### src/rtl/rr_mux_arbiter_if.sv
// Shared-channel bundle between four sources, the round-robin arbiter and its consumer.
// The master side is the arbiter; the slave side is the sources plus the consumer.
interface rr_mux_arbiter_if #(
  parameter int DW = 8
);
  logic [3:0]    req;
  logic [DW-1:0] a;
  logic [DW-1:0] b;
  logic [DW-1:0] c;
  logic [DW-1:0] d;
  logic          out_ready;
  logic          out_valid;
  logic [DW-1:0] y;
  logic [3:0]    gnt;
  logic          s1;
  logic          s0;
  logic          busy;
  logic          state_dbg;

  // Handshake: a beat transfers on a rising clk edge when out_valid && out_ready;
  // out_valid never waits on out_ready, and y is stable while out_valid is high
  // unless the granted source itself changes its data.
  modport master (
    input  req, a, b, c, d, out_ready,
    output out_valid, y, gnt, s1, s0, busy, state_dbg
  );

  modport slave (
    output req, a, b, c, d, out_ready,
    input  out_valid, y, gnt, s1, s0, busy, state_dbg
  );
endinterface

### src/rtl/rr_mux_arbiter.sv
// Round-robin arbiter sharing one 4:1 mux channel among four requesters,
// with each grant capped at MAX_HOLD transfers.
module rr_mux_arbiter #(
  parameter int DW       = 8,
  parameter int MAX_HOLD = 4
) (
  input  logic             clk,
  input  logic             rst_n,
  rr_mux_arbiter_if.master bus
);
  localparam int CW = $clog2(MAX_HOLD) + 1;
  localparam logic [CW-1:0] LAST_BEAT = CW'(MAX_HOLD - 1);

  typedef enum logic {IDLE = 1'b0, GRANT = 1'b1} state_t;

  state_t        state_q, state_d;
  logic [1:0]    ptr_q, ptr_d;
  logic [1:0]    sel_q, sel_d;
  logic [3:0]    gnt_q, gnt_d;
  logic [CW-1:0] cnt_q, cnt_d;

  logic          out_valid;
  logic [DW-1:0] y;
  logic          xfer;
  logic          release_grant;
  logic          found;
  logic [1:0]    win;
  logic [1:0]    idx;

  // State register
  always_ff @(posedge clk or negedge rst_n) begin
    if (!rst_n) begin
      state_q <= IDLE;
      ptr_q   <= 2'd3;
      sel_q   <= 2'd0;
      gnt_q   <= 4'b0000;
      cnt_q   <= '0;
    end else begin
      state_q <= state_d;
      ptr_q   <= ptr_d;
      sel_q   <= sel_d;
      gnt_q   <= gnt_d;
      cnt_q   <= cnt_d;
    end
  end

  // Rotating-priority search starting just after the last winner.
  always_comb begin
    found = 1'b0;
    win   = 2'd0;
    idx   = 2'd0;
    for (int i = 1; i <= 4; i++) begin
      idx = ptr_q + 2'(i);
      if (!found && bus.req[idx]) begin
        found = 1'b1;
        win   = idx;
      end
    end
  end

  assign xfer          = out_valid && bus.out_ready;
  assign release_grant = !bus.req[sel_q] || (xfer && (cnt_q == LAST_BEAT));

  // Next-state logic
  always_comb begin
    state_d = state_q;
    ptr_d   = ptr_q;
    sel_d   = sel_q;
    gnt_d   = gnt_q;
    cnt_d   = cnt_q;
    case (state_q)
      IDLE: begin
        if (found) begin
          state_d = GRANT;
          sel_d   = win;
          gnt_d   = 4'b0001 << win;
          cnt_d   = '0;
        end
      end
      GRANT: begin
        if (release_grant) begin
          state_d = IDLE;
          ptr_d   = sel_q;
          gnt_d   = 4'b0000;
          cnt_d   = '0;
        end else if (xfer) begin
          cnt_d = cnt_q + CW'(1);
        end
      end
      default: state_d = IDLE;
    endcase
  end

  // Output logic
  always_comb begin
    out_valid = (state_q == GRANT) && bus.req[sel_q];
    y         = '0;
    if (out_valid) begin
      case (sel_q)
        2'd0:    y = bus.a;
        2'd1:    y = bus.b;
        2'd2:    y = bus.c;
        default: y = bus.d;
      endcase
    end
  end

  assign bus.out_valid = out_valid;
  assign bus.y         = y;
  assign bus.gnt       = gnt_q;
  assign bus.s1        = sel_q[1];
  assign bus.s0        = sel_q[0];
  assign bus.busy      = (state_q == GRANT);
  assign bus.state_dbg = state_q;
endmodule

### src/flat_wrapper.sv
// flat-port wrapper written by rule: the top's interface ports become plain ports
module rr_mux_arbiter_flat 
#(
  parameter int DW       = 8,
  parameter int MAX_HOLD = 4
)
  (clk, rst_n, bus_req, bus_a, bus_b, bus_c, bus_d, bus_out_ready, bus_out_valid, bus_y, bus_gnt, bus_s1, bus_s0, bus_busy, bus_state_dbg);
  rr_mux_arbiter_if #(.DW(DW)) bus_i ();
  input  logic clk;
  input  logic rst_n;
  input wire logic [$bits(bus_i.req)-1:0] bus_req;
  input wire logic [$bits(bus_i.a)-1:0] bus_a;
  input wire logic [$bits(bus_i.b)-1:0] bus_b;
  input wire logic [$bits(bus_i.c)-1:0] bus_c;
  input wire logic [$bits(bus_i.d)-1:0] bus_d;
  input wire logic [$bits(bus_i.out_ready)-1:0] bus_out_ready;
  output wire logic [$bits(bus_i.out_valid)-1:0] bus_out_valid;
  output wire logic [$bits(bus_i.y)-1:0] bus_y;
  output wire logic [$bits(bus_i.gnt)-1:0] bus_gnt;
  output wire logic [$bits(bus_i.s1)-1:0] bus_s1;
  output wire logic [$bits(bus_i.s0)-1:0] bus_s0;
  output wire logic [$bits(bus_i.busy)-1:0] bus_busy;
  output wire logic [$bits(bus_i.state_dbg)-1:0] bus_state_dbg;
  assign bus_i.req = bus_req;
  assign bus_i.a = bus_a;
  assign bus_i.b = bus_b;
  assign bus_i.c = bus_c;
  assign bus_i.d = bus_d;
  assign bus_i.out_ready = bus_out_ready;
  assign bus_out_valid = bus_i.out_valid;
  assign bus_y = bus_i.y;
  assign bus_gnt = bus_i.gnt;
  assign bus_s1 = bus_i.s1;
  assign bus_s0 = bus_i.s0;
  assign bus_busy = bus_i.busy;
  assign bus_state_dbg = bus_i.state_dbg;
  rr_mux_arbiter #(.DW(DW), .MAX_HOLD(MAX_HOLD)) u_core (.clk(clk), .rst_n(rst_n), .bus(bus_i));
endmodule
### config.mk
export PLATFORM = asap7
export DESIGN_NAME = rr_mux_arbiter_flat
export DESIGN_NICKNAME = d
export VERILOG_FILES = /design/src/rtl/rr_mux_arbiter_if.sv /design/src/rtl/rr_mux_arbiter.sv /design/src/flat_wrapper.sv
export SDC_FILE = /design/constraint.sdc
export NUM_CORES = 1
export LEC_CHECK = 0
export CAP_MARGIN = 5
export CORE_AREA = 2.5 2.5 8.7 9.6
export CORNER = WC
export CTS_CLUSTER_DIAMETER = 15
export DETAILED_ROUTE_END_ITERATION = 10
export DIE_AREA = 0 0 11.2 12.1
export DONT_BUFFER_PORTS = 1
export PLACE_DENSITY_LB_ADDON = 0.05
export SLEW_MARGIN = 20
export SYNTH_ARGS = -nofsm -noshare
export SYNTH_HDL_FRONTEND = slang
export SYNTH_SLANG_ARGS = --single-unit
### constraint.sdc
# times in ps, capacitances in fF
create_clock -name clk -period 500 [get_ports clk]
set_clock_uncertainty 5 [all_clocks]
set_input_delay 50 -clock clk [delete_from_list [all_inputs] [get_ports clk]]
set_output_delay 50 -clock clk [all_outputs]
set_load 2 [all_outputs]
==> results of run 1 <==
==> Yosys cell counts <==
library cell / number / area, sq um
NAND2x1: 4 / 0.350
AND5x1: 2 / 0.233
BUFx4f: 1 / 0.117
AND3x1: 3 / 0.262
AO32x1: 5 / 0.583
BUFx3: 10 / 0.875
OR4x1: 1 / 0.102
AND2x2: 17 / 1.49
NOR2x1: 1 / 0.0875
AOI21x1: 3 / 0.350
AO22x1: 2 / 0.262
AO21x2: 1 / 0.102
OA211x2: 11 / 1.28
AO21x1: 22 / 1.92
BUFx6f: 1 / 0.146
DFFASRHQNx1: 12 / 4.55
AO221x1: 1 / 0.146
OR2x2: 10 / 0.875
BUFx12f: 1 / 0.262
INVx1: 16 / 0.700
NOR2x2: 1 / 0.146
BUFx2: 6 / 0.437
INVx2: 2 / 0.117
OA21x2: 6 / 0.612
NOR3x2: 1 / 0.292
TIEHIx1: 1 / 0.0437
==> stage by stage <==
step | worst slack (ps) | utilization, % | area [sq um] | cells | total power, mW
floorplan | 99.9 | - | 16.8 | 152 | 0.175
global placement | 73.2 | 40.1 | 16.7 | 186 | 0.161
detailed placement | 66.2 | 40.1 | 16.7 | 186 | 0.162
CTS | 24.7 | 42.0 | 17.4 | 195 | 0.183
global route | 7.75 | 42.0 | 17.4 | 195 | 0.191
finish | 27.2 | 42.0 | 17.4 | 195 | 0.181
==> state kept, by name, indices dropped and copies added (netlist names) <==
register,count
u_core.sel_q,2
u_core.ptr_q,2
u_core.bus.gnt,4
u_core.cnt_q,3
u_core.bus.busy,1
==> per-layer routing <==
metal  part of all wire (%)  global-route usage (%)  wire length [um]  vias up
M2                       34                    7.29               150      620
M5                       12                    2.55                52        0
M3                       36                    5.83               156      106
M4                       18                    3.56                78       29
M6                        0                       0                 0        0
M7                        0                       0                 0        -
M1                        -                       -                 -      467
==> worst max-delay path: cells and delay by family (launching register included) <==
kind	cells	cell delay, ps
buffers and inverters	1	32
DFF	1	144
AOI/OAI and AO/OA	2	136
and+or+nand+nor	1	41
==> logic make-up (layout without fill, tap and decap cells) <==
kind of cell           Yosys count  after routing  share of synthesized area, %
DFF                             12             12                          27.8
AOI/OAI and AO/OA               51             51                          32.2
buffers and inverters           37             30                          16.2
and+or+nand+nor                 40             40                          23.5
other                            1             12                         0.268
==> report_power, final <==
| part | switching [mW] | internal, mW |
|---|---|---|
| combinational | 0.0601 | 0.0595 |
| clock | 0.00786 | 0.0100 |
| sequential | 0.00991 | 0.0330 |
| total | 0.0779 | 0.103 |
==> final timing paths <==
kind,from,endpoint,slack [ps]
max reg2reg,u_core.sel_q[1],u_core.cnt_q[1],84
min,bus_out_ready,u_core.cnt_q[0],4
max in group asynchronous,rst_n,u_core.ptr_q[0],427
max,u_core.sel_q[1],bus_y[7],27
min in group asynchronous,rst_n,u_core.cnt_q[1],5
min reg2reg,u_core.ptr_q[0],u_core.ptr_q[0],95
==> repair_timing <==
action	4_1_cts	5_1_grt
hold buffers	2	0
endpoints found under the hold margin	12	0
setup buffers	3	0
endpoints found under the setup margin	6	0
==> cell type report <==
class / count / share of cell area [%]
multi-input combinational: 91 / 52.2
sequential: 12 / 26.1
tap: 50 / 8.36
inverter: 18 / 4.68
timing repair buffer: 8 / 3.43
tie: 12 / 3.01
clock buffer: 4 / 2.26
==> impl_metrics.csv, run 1 <==
group,metric,value,unit
status,status,"completed",
pwr,power.density,10400,nW/um^2
global_routing,grt_remaining_overflow,0,
die,design.die.area,136,sq um
drt,drtAntennaViolNets,0,
drt,first_iter_violations,52,
clock_network,cts.sinks,12,
global_routing,grt_use_total,3.82,%
cells_and_area,final_common_cell,"AO21x1",
yosys,mappedNetlistArea,16.3,sq um
placement,io_buffers,0,
clock_network,root_buffer,"BUFx2",
flow_run,maxCapViolations,0,
clock_network,cts_tree,"done",
sta,worstMarginPinSlew,123,ps
sta,rsz0062_at_grt,"no",
setup_path,crit_chain,"INVx1 > OA211x2 > NOR3x2 > OA211x2",
cells_and_area,final_cell_mix,"AO21x1, AND2x2, INVx1",
global_routing,grt_pass1_vias,1160,
die,initial_core_util,39.3,%
min_path,hold_path_class,"input port to register",
clock_network,h-tree-depth,1,
clock_network,cts-resized-gates,0,
sta,setup_viol,0,
sta,period_minus_slack,473,ps
die,core_region_area,41.6,sq um
yosys,synthCells,141,
placement,place.gp.congestion,0.519,
clock_network,path_clk_slew,38,ps
sta,drv_slew,0,
sta,fmax,2120,MHz
drt,drc,0,
sta,hold_viol,0,
cells_and_area,areaGrowthSynthToFinish,6.69,%
drt,dr_total_vias,1222,
setup_path,end_kind,"output pin",
setup_path,criticalPathCategory,"register to output pin",
cells_and_area,fillCellCount,231,
die,die_y,12.1,um
global_routing,grt_max_degree,19,
drt,wl_per_cell,2.24,um
cells_and_area,layout-drive-gt1-share,42.1,%
setup_path,critPathArrivalTime,418,ps
yosys,synth_cell_types,26,
die,io_pins,56,
drt,vias_per_cell,6.27,
yosys,seq_area_frac_synth,27.8,%
drt,dr.pass1.iters,2,
setup_path,path_max_fanout,14,
min_path,min_delay_path_depth,2,
placement,hpwl,366,um
sta,maxSlewHeadroom,61.5,%
cells_and_area,fin_nets,185,
die,die_w,11.2,um
sta,hold_ws,4.30,ps
pwr,peakVddDrop,1.38,mV
drt,drt_wl_total,436,um
sta,period_share,94.6,%
setup_path,r2r_cells,5,
die,placementRows,25,
setup_path,slowest_delay,144,ps
setup_path,critPathMostFrequentCell,"OA211x2",
yosys,yosysWarnings,1,
yosys,avgSynthCellArea,0.116,sq um
pwr,leakage,164,nW
clock_network,numCtsBuffers,3,
yosys,ys_ff_latch,12,
setup_path,start_kind,"register",
setup_path,worstPathRequired,445,ps
cells_and_area,seqCellArea,4.55,sq um
setup_path,slowest_stage,"DFFASRHQNx1",
cells_and_area,diodes,0,
sta,fin_setup_tns,0,ps
cells_and_area,multi_input_area,9.10,sq um
clock_network,clock_latency,61,ps
clock_network,cts_max_path_buffers,2,
global_routing,grt_pass1_wl,650,um
(Power assumes the default switching activity.)
==> run 2, diff against run 1 <==
- ABC_AREA: unset -> 1
- CORE_AREA: 2.5 2.5 8.7 9.6 -> 2.5 2.5 9.4 10.2
- DIE_AREA: 0 0 11.2 12.1 -> 0 0 11.9 12.7
==> run 2 against run 1 <==
  * Critical path depth increased by 1
  * Fmax increased by 0.42%
  * Area after synthesis increased by 21%
  * Sequential power about the same
  * Worst hold slack improved by 2.2 ps
  * Power increased by 40%
  * Cell count increased by 19%
  * Sequential share of layout area decreased by 5.4 points
  * Core utilization increased by 2.1 points
  * Clock power decreased by 34%
  * Critical endpoint is now bus_y[1]
  * Largest cell class unchanged
  * Largest power group unchanged
==> impl_metrics.csv, run 2 <==
group,metric,value,unit
status,status,"completed",
drt,drtAntennaViolNets,0,
global_routing,grt_use_total,3.99,%
drt,drc,0,
drt,drt_wl_total,490,um
yosys,synth_cell_types,27,
yosys,avgSynthCellArea,0.123,sq um
sta,drv_slew,0,
sta,fmax,2120,MHz
placement,pre_cts_slack,49.5,ps
drt,route.m3.wl,210,um
cells_and_area,diodes,0,
placement,place.gp.congestion,0.516,
die,placementRows,27,
yosys,synthCells,161,
yosys,yosysTopAreaCell,"DFFASRHQNx1",
drt,m4WireLength,60,um
setup_path,critPathArrivalTime,416,ps
yosys,ys.flop_type,"DFFASRHQNx1",
placement,dpl_cell_area,21.4,sq um
min_path,hold_path_class,"input port to register",
clock_network,h-tree-depth,1,
clock_network,clock_latency,60,ps
setup_path,criticalPathCategory,"register to output pin",
sta,period_share,94.2,%
global_routing,grt_max_degree,18,
setup_path,end_kind,"output pin",
die,design.die.area,151,sq um
cells_and_area,layout-drive-gt1-share,25.8,%
setup_path,rrSetupSlack,48,ps
clock_network,cts_tree,"done",
min_path,min_to,"u_core.cnt_q[2]",
sta,fin_ws,29.2,ps
setup_path,r2r_cells,10,
setup_path,path_max_fanout,10,
drt,vias_per_cell,6.14,
cells_and_area,fin_area,22.0,sq um
cells_and_area,areaGrowthSynthToFinish,11.2,%
sta,hold_viol,0,
sta,period_minus_slack,471,ps
pwr,power.density,11500,nW/um^2
yosys,seq_area_frac_synth,23.0,%
cells_and_area,final_cell_mix,"NAND2x1, NOR2x1, AO22x1",
pwr,leakage,186,nW
sta,fin_setup_tns,0,ps
yosys,yosysTopAreaCellShare,23.0,%
sta,hold_ws,6.49,ps
global_routing,grt_pass1_wl,752,um
yosys,ys_top_cells_by_count,"NAND2x1, NOR2x1, AO22x1",
global_routing,grt_pass1_vias,1464,
cells_and_area,fin_nets,219,
setup_path,reg2reg_to,"u_core.cnt_q[0]",
yosys,synthArstFlopShare,100,%
clock_network,numCtsBuffers,3,
placement,placedCellCount,224,
cells_and_area,final_common_cell,"NAND2x1",
cells_and_area,largest_reg_flops,4,
yosys,ys_ff_latch,12,
pwr,peakVddDrop,2.15,mV
setup_path,rr_startpoint,"u_core.ptr_q[0]",
die,die_y,12.7,um
clock_network,cts.sinks,12,
yosys,yosysMostFrequentCell,"NAND2x1",
clock_network,root_buffer,"BUFx2",
sta,setup_viol,0,
placement,io_buffers,0,
sta,maxSlewHeadroom,61.9,%
global_routing,grt_remaining_overflow,0,
yosys,synth_area_leaders,"DFFASRHQNx1, NAND2x1, AO22x1",
die,io_pins,56,
drt,wl_m2,160,um
setup_path,start_kind,"register",
clock_network,cts_max_path_buffers,2,
flow_run,maxCapViolations,0,
clock_network,path_clk_slew,34,ps
drt,dr.pass1.iters,3,
yosys,yosysWarnings,1,
placement,hpwl,432,um
yosys,mappedNetlistArea,19.8,sq um
setup_path,worstPathRequired,445,ps
sta,worstMarginPinSlew,122,ps
cells_and_area,finalNonFillerCells,232,
die,core_region_area,50.0,sq um
die,initial_core_util,39.6,%
min_path,min-delay-start,"bus_out_ready",
drt,dr_total_vias,1424,
drt,first_iter_violations,12,
die,die_w,11.9,um
sta,rsz0062_at_grt,"no",
drt,wl_per_cell,2.11,um
min_path,min_delay_path_depth,2,
run 2: cell types whose count changed after synthesis, moves of 12 or more:
cell	change
NOR2x1	+21
OAI21x1	+14
AO21x1	-18
NAND2x1	+25
AO22x1	+14
AND2x2	-12
run 2: layer usage:
layer,vias up,track usage [%],share of wire (%)
M4,46,2.31,12
M5,0,3.08,12
M1,552,-,-
M2,735,7.12,33
M6,0,0,0
M3,91,7.23,43
M7,-,0,0
run 2: worst max-delay path, stage by stage (launching register included):
cell and delay [ps]:
DFFASRHQNx1 138, INVx2 46, AOI21x1 39, OAI21x1 32, INVx2 46, OA21x2 51
run 2: power breakdown:
group | switching, mW | internal (mW) | total [mW]
sequential | 0.00977 | 0.0329 | 0.0427
clock | 0.00705 | 0.00481 | 0.0119
combinational | 0.123 | 0.0746 | 0.198
total | 0.140 | 0.112 | 0.252
run 2: logic make-up (layout without fill, tap and decap cells):
kind of cell	Yosys count	in the layout	share of synthesized area, %
other	1	12	0.221
and+or+nand+nor	74	74	37.7
AOI/OAI and AO/OA	49	49	29.2
DFF	12	12	23.0
buffers and inverters	24	30	9.06
xor gates and xnor gates	1	1	0.810
run 2: cell type report:
class                   count  area (sq um)
clock buffers               3         0.219
tie cells                  12         0.525
flip-flops and latches     12          4.55
multi-input cells         124          13.4
fillers                   263          28.0
repair buffers              8         0.700
well taps                  54          1.57
inverters                  19          1.04
run 2: per-stage QoR:
stage | power (mW) | utilization (%)
final | 0.252 | 44.0
after global routing | 0.266 | 44.0
after CTS | 0.256 | 44.0
after detailed placement | 0.238 | 42.7
after global placement | 0.237 | 42.7
after floorplan | 0.227 | -
run 2: repair_timing:
action | 4_1_cts | 5_1_grt
endpoints found under the hold margin | 12 | 0
setup endpoints to repair | 3 | 0
hold buffers | 2 | 0
resized for setup | 0 | 0
setup buffers | 3 | 0
run 2: worst max-delay path by stage:
stage	start	end	slack, ps	cells past startpoint
final	u_core.sel_q[1]	bus_y[1]	29	5
after detailed placement	u_core.ptr_q[0]	u_core.cnt_q[0]	49	10
after CTS	u_core.sel_q[1]	bus_y[2]	23	5
after global routing	u_core.sel_q[1]	bus_y[2]	7	5
after global placement	u_core.ptr_q[0]	u_core.cnt_q[0]	51	10
after floorplan	u_core.ptr_q[0]	u_core.cnt_q[0]	84	9
==> run 3, diff against run 2 <==
- MAX_ROUTING_LAYER: unset -> M5
==> run 3 against run 2 <==
  * Sequential cell count did not move
  * Largest cell class unchanged
  * Clock power barely moved
  * Combinational power barely moved
  * Power fell by 0.34%
  * Worst hold slack improved by 0.76 ps
  * Via count fell by 2.1%
==> impl_metrics.csv, run 3 (same netlist as run 2, synthesis figures left out) <==
group,metric,value,unit
status,status,"completed",
drt,m4WireLength,59,um
cells_and_area,final_util,44.1,%
cells_and_area,fin_area,22.0,sq um
setup_path,end_kind,"output pin",
clock_network,path_clk_slew,34,ps
drt,dr_total_vias,1394,
clock_network,root_buffer,"BUFx2",
cells_and_area,diodes,0,
sta,setup_viol,0,
cells_and_area,fillCellCount,272,
cells_and_area,final_common_cell,"NAND2x1",
sta,fmax,2140,MHz
sta,hold_viol,0,
pwr,comb_power_share,78.8,%
flow_run,maxCapViolations,0,
pwr,p_switching,0.139,mW
die,io_pins,56,
sta,maxSlewHeadroom,61.9,%
clock_network,cts_max_path_buffers,2,
pwr,leakage,187,nW
cells_and_area,largest_reg_flops,4,
sta,period_minus_slack,467,ps
pwr,p_seq_share,16.5,%
die,placementRows,27,
sta,drv_slew,0,
global_routing,grt_use_total,5.00,%
die,die_w,11.9,um
cells_and_area,layout-drive-gt1-share,25.8,%
die,design.die.area,151,sq um
global_routing,grt_pass1_vias,1382,
placement,place.gp.congestion,0.557,
drt,route.m3.wl,200,um
clock_network,clock_latency,60,ps
global_routing,grt_max_degree,18,
drt,drtAntennaViolNets,0,
global_routing,m3_usage,6.79,%
pwr,power.density,11400,nW/um^2
placement,dpl_cell_area,21.4,sq um
drt,wl_m2,165,um
setup_path,critPathArrivalTime,412,ps
pwr,peakVddDrop,1.79,mV
die,core_region_area,50.0,sq um
setup_path,worstPathRequired,445,ps
min_path,hold_path_class,"input port to register",
clock_network,h-tree-depth,1,
setup_path,start_kind,"register",
pwr,clkPwrFrac,4.7,%
global_routing,use_m4,2.29,%
cells_and_area,areaGrowthSynthToFinish,11.3,%
drt,drc,0,
clock_network,cts.sinks,12,
global_routing,grt_remaining_overflow,0,
drt,wl_per_cell,2.07,um
cells_and_area,fin_nets,219,
cells_and_area,final_cell_mix,"NAND2x1, NOR2x1, AO22x1",
sta,period_share,93.4,%
drt,first_iter_violations,37,
drt,vias_per_cell,6.01,
clock_network,cts_tree,"done",
sta,rsz0062_at_grt,"no",
setup_path,criticalPathCategory,"register to output pin",
drt,drt_wl_total,481,um
setup_path,path_max_fanout,10,
global_routing,top_usage_layer,"M2",
placement,hpwl,426,um
clock_network,numCtsBuffers,3,
die,initial_core_util,39.6,%
die,die_y,12.7,um
pwr,power.internal,0.113,mW
pwr,p_sw_share,55.1,%
sta,worstMarginPinSlew,122,ps
placement,io_buffers,0,
global_routing,use_m2,7.30,%
global_routing,grt_pass1_wl,732,um
sta,fin_setup_tns,0,ps
drt,dr.pass1.iters,3,
[run 3: cell types whose count changed in the layout (fill, tap and decap cells not counted)]
| cell | previous run | this run |
|---|---|---|
| BUFx2 | 9 | 8 |
| BUFx3 | 0 | 1 |
[run 3: timing repair]
item,4_1_cts,5_1_grt
hold buffers,2,0
setup buffers,0,3
hold endpoints to repair,12,0
gates resized for setup,0,0
endpoints found under the setup margin,0,8
[run 3: per-stage QoR]
| stage | hold slack (ps) | setup WS, ps | power, mW | cells |
|---|---|---|---|---|
| 5_1_grt | 4.24 | 2.40 | 0.266 | 232 |
| 3_5_place_dp | 4.73 | 52.3 | 0.238 | 224 |
| 2_1_floorplan | 2.16 | 84.2 | 0.227 | 172 |
| 3_3_place_gp | 4.94 | 52.0 | 0.237 | 224 |
| 4_1_cts | 5.44 | 1.52 | 0.250 | 229 |
| 6_report | 7.25 | 33.0 | 0.251 | 232 |
[run 3: area by class of cell]
cell class / instances / area, sq um / share of cell area [%]
Tap cell: 54 / 1.57 / 7.15
Multi-Input combinational cell: 124 / 13.4 / 60.9
Sequential cell: 12 / 4.55 / 20.6
Tie cell: 12 / 0.525 / 2.38
Inverter: 19 / 1.04 / 4.70
Timing Repair Buffer: 8 / 0.714 / 3.24
Clock buffer: 3 / 0.219 / 0.993
[run 3: power groups by stage]
stage          Combinational, mW  Clock [mW]  Sequential, mW
6_report                   0.198      0.0117          0.0416
5_1_grt                    0.211      0.0129          0.0425
4_1_cts                    0.194      0.0121          0.0445
3_5_place_dp               0.193           0          0.0450
3_3_place_gp               0.191           0          0.0451
2_1_floorplan              0.188           0          0.0395
[run 3: worst max-delay path, stage by stage, from the launching register on]
cell,delay (ps)
DFFASRHQNx1,137
INVx2,47
AOI21x1,38
OAI21x1,32
INVx2,45
OA21x2,50
[run 3: layer usage]
metal | up-vias | share of wire (%)
M7 | - | 0
M6 | 0 | 0
M5 | 0 | 11
M4 | 42 | 12
M3 | 85 | 42
M2 | 715 | 34
M1 | 552 | -
[run 3: final timing paths]
| kind | start | to | slack, ps | cells after the start |
|---|---|---|---|---|
| min reg2reg | u_core.cnt_q[2] | u_core.cnt_q[2] | 76 | 1 |
| min in group asynchronous | rst_n | u_core.cnt_q[1] | 8 | 2 |
| max reg2reg | u_core.ptr_q[0] | u_core.cnt_q[0] | 52 | 10 |
| min | bus_out_ready | u_core.cnt_q[2] | 7 | 2 |
| max in group asynchronous | rst_n | u_core.ptr_q[1] | 425 | 2 |
| max | u_core.sel_q[1] | bus_y[1] | 33 | 5 |
